[config.mk]
export PLATFORM = asap7
export DESIGN_NAME = axi_stream_master_flat
export DESIGN_NICKNAME = d
export VERILOG_FILES = /design/src/rtl/axi_stream_master_if.sv /design/src/rtl/axi_stream_master.sv /design/src/flat_wrapper.sv
export SDC_FILE = /design/constraint.sdc
export NUM_CORES = 2
export LEC_CHECK = 0
export BUFFER_PORTS_ARGS = -buffer_cell BUFx2_ASAP7_75t_R
export CAP_MARGIN = 20
export CELL_PAD_IN_SITES_DETAIL_PLACEMENT = 1
export CELL_PAD_IN_SITES_GLOBAL_PLACEMENT = 1
export CORE_MARGIN = 1.2
export CORE_UTILIZATION = 53
export CORNER = TC
export DETAILED_ROUTE_END_ITERATION = 8
export GPL_TIMING_DRIVEN = 0
export PLACE_DENSITY_LB_ADDON = 0.15
export SLEW_MARGIN = 10
export SYNTH_ARGS = -nofsm -noshare
export SYNTH_HDL_FRONTEND = slang
export SYNTH_SLANG_ARGS = --single-unit
[constraint.sdc]
# times in ps, capacitances in fF
create_clock -name clk -period 600 [get_ports clk]
set_input_delay 60 -clock clk [delete_from_list [all_inputs] [get_ports clk]]
set_output_delay 60 -clock clk [all_outputs]
set_load 2 [all_outputs]
[src/rtl/axi_stream_master_if.sv]
// rtl/axi_stream_master_if.sv - handshake/data bundle for the axi_stream_master output stage
//
// Purpose : groups the upstream beat input and the downstream valid/ready
//           stream into one interface.
// Signals : valid_input - upstream beat present on data_in this cycle
//           data_in     - upstream beat (DATA_WIDTH)
//           ready_sys   - downstream consumer accepts data_out
//           valid       - data_out holds a valid beat (TVALID)
//           data_out    - head-of-FIFO beat (TDATA)
// Modports: master - the output stage itself (drives valid/data_out)
//           slave  - the surrounding producer/consumer (drives the rest)

interface axi_stream_master_if #(
  parameter int DATA_WIDTH = 512
);
  logic                  valid_input;
  logic                  ready_sys;
  logic [DATA_WIDTH-1:0] data_in;
  logic                  valid;
  logic [DATA_WIDTH-1:0] data_out;

  modport master (
    input  valid_input,
    input  ready_sys,
    input  data_in,
    output valid,
    output data_out
  );

  modport slave (
    output valid_input,
    output ready_sys,
    output data_in,
    input  valid,
    input  data_out
  );
endinterface

[src/rtl/axi_stream_master.sv]
// rtl/axi_stream_master.sv - FWFT FIFO output stage presenting beats on a valid/ready stream
//
// Purpose : buffers beats from a producer that cannot be stalled and presents
//           them to the consumer with AXI-Stream valid/ready semantics.
//           Beats arriving while the FIFO is full (and no read happens in the
//           same cycle) are dropped.
// Ports   : clk    - rising-edge clock
//           resetN - asynchronous active-low reset; clears pointers, count
//                    and storage
//           bus    - axi_stream_master_if.master (valid_input, data_in,
//                    ready_sys in; valid, data_out out)

module axi_stream_master #(
  parameter int DATA_WIDTH = 512,
  parameter int DEPTH      = 4
) (
  input  logic                  clk,
  input  logic                  resetN,
  axi_stream_master_if.master   bus
);

  localparam int PTR_W = $clog2(DEPTH);
  localparam int CNT_W = PTR_W + 1;

  logic [DATA_WIDTH-1:0] mem_q [DEPTH];
  logic [DATA_WIDTH-1:0] mem_d [DEPTH];
  logic [PTR_W-1:0]      wr_ptr_q, wr_ptr_d;
  logic [PTR_W-1:0]      rd_ptr_q, rd_ptr_d;
  logic [CNT_W-1:0]      count_q,  count_d;

  logic full;
  logic not_empty;
  logic rd_en;
  logic wr_en;

  always_comb begin
    full      = (count_q == CNT_W'(DEPTH));
    not_empty = (count_q != '0);

    // A transfer needs a beat at the head; ready alone never reads.
    rd_en = not_empty && bus.ready_sys;

    // An X/Z valid_input takes the else branch, so it never writes.
    // A full FIFO still accepts when the head leaves on the same edge.
    if (bus.valid_input) begin
      wr_en = !full || rd_en;
    end else begin
      wr_en = 1'b0;
    end

    mem_d    = mem_q;
    wr_ptr_d = wr_ptr_q;
    rd_ptr_d = rd_ptr_q;
    count_d  = count_q;

    if (wr_en) begin
      mem_d[wr_ptr_q] = bus.data_in;
      wr_ptr_d        = wr_ptr_q + PTR_W'(1);
    end

    if (rd_en) begin
      rd_ptr_d = rd_ptr_q + PTR_W'(1);
    end

    case ({wr_en, rd_en})
      2'b10:   count_d = count_q + CNT_W'(1);
      2'b01:   count_d = count_q - CNT_W'(1);
      default: count_d = count_q;
    endcase
  end

  always_ff @(posedge clk or negedge resetN) begin
    if (!resetN) begin
      wr_ptr_q <= '0;
      rd_ptr_q <= '0;
      count_q  <= '0;
      for (int i = 0; i < DEPTH; i++) begin
        mem_q[i] <= '0;
      end
    end else begin
      wr_ptr_q <= wr_ptr_d;
      rd_ptr_q <= rd_ptr_d;
      count_q  <= count_d;
      for (int i = 0; i < DEPTH; i++) begin
        mem_q[i] <= mem_d[i];
      end
    end
  end

  // Valid comes from registered state only, so it cannot follow ready_sys
  // combinationally; the head only moves on a read, keeping data_out stable.
  assign bus.valid    = (count_q != '0);
  assign bus.data_out = mem_q[rd_ptr_q];

endmodule

[src/flat_wrapper.sv]
// flat-port wrapper written by rule: the top's interface ports become plain ports
module axi_stream_master_flat 
#(
  parameter int DATA_WIDTH = 512,
  parameter int DEPTH      = 4
)
  (clk, resetN, bus_valid_input, bus_ready_sys, bus_data_in, bus_valid, bus_data_out);
  axi_stream_master_if #(.DATA_WIDTH(DATA_WIDTH)) bus_i ();
  input  logic clk;
  input  logic resetN;
  input wire logic [$bits(bus_i.valid_input)-1:0] bus_valid_input;
  input wire logic [$bits(bus_i.ready_sys)-1:0] bus_ready_sys;
  input wire logic [$bits(bus_i.data_in)-1:0] bus_data_in;
  output wire logic [$bits(bus_i.valid)-1:0] bus_valid;
  output wire logic [$bits(bus_i.data_out)-1:0] bus_data_out;
  assign bus_i.valid_input = bus_valid_input;
  assign bus_i.ready_sys = bus_ready_sys;
  assign bus_i.data_in = bus_data_in;
  assign bus_valid = bus_i.valid;
  assign bus_data_out = bus_i.data_out;
  axi_stream_master #(.DATA_WIDTH(DATA_WIDTH), .DEPTH(DEPTH)) u_core (.clk(clk), .resetN(resetN), .bus(bus_i));
endmodule
; ---- Word-level counts from Yosys, hierarchy flattened
; Index checks and enable logic that the tools add are counted.
[word_totals]
output_inout_bits = 513
register_bits = 2055
elab_cells = 33
input_bits = 516
[classes]
muxes = 8
order_cmp = 3
n_eq_ne = 3
bitwise = 2
add_sub_neg = 4
n_reduce_logical = 6
[ops]
columns = op, n
row1 = 2048-bit bitwise mux, 1
row2 = 512-bit two-way mux, 3
row3 = 512-bit binary-select mux with 2-bit select, 1
row4 = 512-bit demux with 2-bit select, 1
row5 = "3-bit greater-or-equal comparator, second input constant", 2
row6 = 2-bit inverter with 3-bit output, 2
row7 = 3-bit case mux with 2 select lines, 1
row8 = "2-bit by 1-bit adder with 2-bit output, second input constant", 2
row9 = "3-bit by 1-bit adder with 3-bit output, second input constant", 1
row10 = "3-bit == test, second input constant", 1
row11 = "3-bit by 1-bit less-than comparator with 1-bit output, second input constant", 1
row12 = 3-bit nonzero test, 1
row13 = "3-bit by 1-bit subtractor with 3-bit output, second input constant", 1
row14 = "2-bit by 1-bit == test with 1-bit output, second input constant", 1
row15 = "2-bit == test, second input constant", 1
row16 = 1-bit logical AND, 2
row17 = 2-bit nonzero test, 1
row18 = 1-bit zero test, 1
row19 = 1-bit logical OR, 1
row20 = 1-bit two-way mux, 1

; ---- Longest topological paths before layout
[logic_depth]
word_depth = 6
mapped_depth = 8
depth_no_buf = 4

; ---- Worst setup path after synthesis
; OpenSTA, ideal clock, no wires.
[synth_path]
kind = reg2out
startpoint = register u_core.rd_ptr_q[0]
endpoint = output port bus_data_out[100]
required_ps = 540.0
setup_slack_ps = 289.7
path_stages_with_launch = 8
t_arrival_ps = 250.3
path_cell_list = DFFASRHQNx1 -> BUFx2 -> BUFx3 -> BUFx2 -> BUFx2 -> NAND2x1 -> OA211x2 -> AO21x1
[synth_via]
elab_chain_cells = 4
[synth_lines]
columns = item, line
row1 = from (decl), axi_stream_master.sv:28  ; logic [PTR_W-1:0] rd_ptr_q, rd_ptr_d;
row2 = from (signal assigned), axi_stream_master.sv:82  ; rd_ptr_q <= rd_ptr_d;
row3 = 2-bit inverter with 3-bit output (implied by the code), axi_stream_master.sv:93  ; assign bus.data_out = mem_q[rd_ptr_q];
row4 = 512-bit binary-select mux with 2-bit select, axi_stream_master.sv:93
row5 = 512-bit two-way mux (implied by the code) (2 in series), axi_stream_master.sv:93
row6 = to (decl), flat_wrapper.sv:15  ; output wire logic [$bits(bus_i.data_out)-1:0] bus_data_out;
; No other way between the ends. The select of a mux whose other input is x is not followed.

; ---- Worst setup path in the final report
[layout_path]
startpoint = register u_core.rd_ptr_q[0]
endpoint = output port bus_data_out[374]
; Same word-level chain as after synthesis.

==> metrics.cfg <==
[status]
status = finished clean

[die]
die_w_um = 55.7
design.die.area_um2 = 3100
core.rowCount = 196
ios = 1029
core_area_um2 = 2810
die_h_um = 55.7
initial_utilization = 0.534

[critical_path]
reg2regPathDepth = 6
reg2reg_to = u_core.mem_q[84]
r2r_start = u_core.count_q[1]
critPathKind = reg -> out
cp_slowest_stage_delay_ps = 62
slowest_stage = BUFx2
crit_fanout = 10
start_kind = flop
critPathMostFrequentCell = BUFx2
r2r_slack_ps = 197
worstPathArrival_ps = 511
end_kind = output pin
crit_required_ps = 540
path_cells = BUFx2 > BUFx3 > INVx2 > BUFx2 > BUFx2 > OAI21x1 > AO21x1 > BUFx2

[route]
first_pass_iters = 6
drt-total-wl_mm = 54.0
vias_per_cell = 8.05
ant_nets = 0
drt_iter0_markers = 3369
drc = 0
wl_per_cell_um = 3.34
via_count = 130000

[pwr]
switching_share = 0.403
vdd_drop_max_mv = 6.50
p_total_mw = 26.2
power.switching_mw = 10.5
powerDensity_nw_per_um2 = 13600
p_leak_nw = 1320
internal-power_mw = 15.6
clock_power_share = 0.143
p_seq_frac = 0.320
pwr-share-comb = 0.537

[timing]
setup-tns-final_ps = 0
timing.final.ws_setup_ps = 29.0
finalSetupViolCount = 0
rsz0062_at_grt = no
slew_headroom = 0.181
worst_hold_slack_ps = 13.8
slew_viol_final = 0
fin_crit_ps = 571
max_freq_ghz = 1.75
hold_viol = 0
worst_pin_slew_ps = 262
finalCritPeriodShare = 0.952
skew_ps = 11.5

[yosys]
synth_top_area_cell = DFFASRHQNx1
yosysUniqueCellTypes = 27
synth.avg_cell_area_um2 = 0.149
synth_compound_area_frac = 0.269
synth_simple_gate_area_share = 0.150
synth-adder-area-share = 0
synth_seq_cells = 2055
mappedNetlistArea_um2 = 1500
ys.flop_type = DFFASRHQNx1
synth_top_area_share = 0.518
synth_warnings = 1
synth_comb_area_leader = compound AO/OA/AOI/OAI gates
synth.area.top_cells = DFFASRHQNx1 52%, AO21x1 15%, NOR2x1 6.0%
postSynth.asyncResetShare = 1.00
seq_area_frac_synth = 0.518
netlist_instances = 10100
synth_xor_area_frac = 0.000533

[run]
cap_viol_max_count = 0

[clock_tree]
ctsHtreeMaxLevel = 3
cts_max_path_buffers = 3
clkTransAtPathRegs_ps = 18
numCtsBuffers = 113
clock-sinks = 2055
insertion_delay_ps = 115
tritoncts = built
cts-root-buf = BUFx16f

[placement]
placedCellCount = 13800
pre_cts_slack_ps = 97.4
placed_cell_area_um2 = 1700
place_congestion = 0.607
hpwlAfterDp_mm = 33.0
io_buffers = 1026

[final_layout]
stdcell_count = 16200
design_area_um2 = 1920
antenna_cells = 0
areaGrowthSynthToFinish_pct = 27.5
final.fill_count = 21600
final_common_cell = BUFx2
utilization = 0.681
final_cell_mix = 3,803 x BUFx2, 2,562 x AO21x1, 2,055 x DFFASRHQNx1, 2,055 x TIEHIx1, 1,025 x NOR2x1
layout-drive-gt1-share = 0.374
nets = 16000

[grt]
grt_overflow_total = 0
grt_max_degree = 93
grt_pass1_vias = 120000
gr-usage-all-layers = 0.202
grt_pass1_wl_mm = 77.7

[min_path]
worstHoldPathType = in -> async

## sequential cells by signal, summed over array words and instances, names as in the netlist
signal           cells
u_core.mem_q      2048
u_core.rd_ptr_q      2
u_core.wr_ptr_q      2
u_core.count_q       3
## timing repair
action,4_1_cts,5_1_grt
hold buffers,2168,0
cloned,0,0
setup buffers,0,0
endpoints found under the setup margin,45,1
hold endpoints to repair,2140,0
## how the worst max path moves through the flow
stage / cells past startpoint / end / slack (ps) / startpoint
3_5_place_dp: 7 / u_core.mem_q[90] / 97 / resetN
4_1_cts: 8 / bus_data_out[417] / 8 / u_core.rd_ptr_q[0]
6_report: 8 / bus_data_out[374] / 29 / u_core.rd_ptr_q[0]
5_1_grt: 8 / bus_data_out[374] / 3 / u_core.rd_ptr_q[0]
2_1_floorplan: 7 / bus_data_out[100] / 290 / u_core.rd_ptr_q[0]
3_3_place_gp: 1 / u_core.mem_q[89] / -3572 / resetN
## Yosys cell counts, drive strengths merged (512+ instances only)
master,n
DFFASRHQN,2055
BUF,853
NAND2,515
AND2,514
INV,521
NOR2,1026
AOI21,513
OAI21,512
AO21,2562
OR2,516
OA211,516
## worst max-delay path, delay by kind of cell, from the launching register on
kind	cells	cell delay, ps
compound gates	2	46
buf+inv	6	271
flops	1	55
## layer usage
| layer | share of wire | vias up | GRT usage | routed length, µm |
|---|---|---|---|---|
| M7 | 0.00063 | - | 0.00106 | 34 |
| M1 | - | 42400 | - | - |
| M2 | 0.28 | 72700 | 0.432 | 15200 |
| M4 | 0.16 | 1595 | 0.0718 | 8710 |
| M5 | 0.050 | 48 | 0.0589 | 2680 |
| M6 | 0.0015 | 6 | 0.00185 | 81 |
| M3 | 0.50 | 13500 | 0.430 | 27300 |
## final cells by class
cell class / instances / area (µm²) / share of cell area
inverter: 521 / 22.8 / 0.0119
multi-input combinational: 6693 / 631 / 0.329
timing repair buffer: 3219 / 244 / 0.127
tap: 590 / 17.2 / 0.00897
tie: 2055 / 89.9 / 0.0469
sequential: 2055 / 779 / 0.406
clock inverter: 34 / 3.34 / 0.00174
buffer: 853 / 71.3 / 0.0372
clock buffer: 170 / 59.2 / 0.0309
## cell families (layout without fill, tap and decap cells)
group	after synthesis	after routing
AO/OA/AOI/OAI	4108	4108
XOR/XNOR	5	5
buffers and inverters	1374	4797
flip-flops	2055	2055
other	1	2055
AND/OR/NAND/NOR	2580	2580
## power groups by stage
stage               logic (mW)  clock network (mW)  registers [mW]
CTS                       13.6                3.70            8.28
global placement          12.5                   0            8.58
detailed placement        12.7                   0            8.36
finish                    14.0                3.75            8.37
floorplan                 9.57                   0            8.18
global route              14.5                3.84            8.45
(Power assumes the default switching activity.)
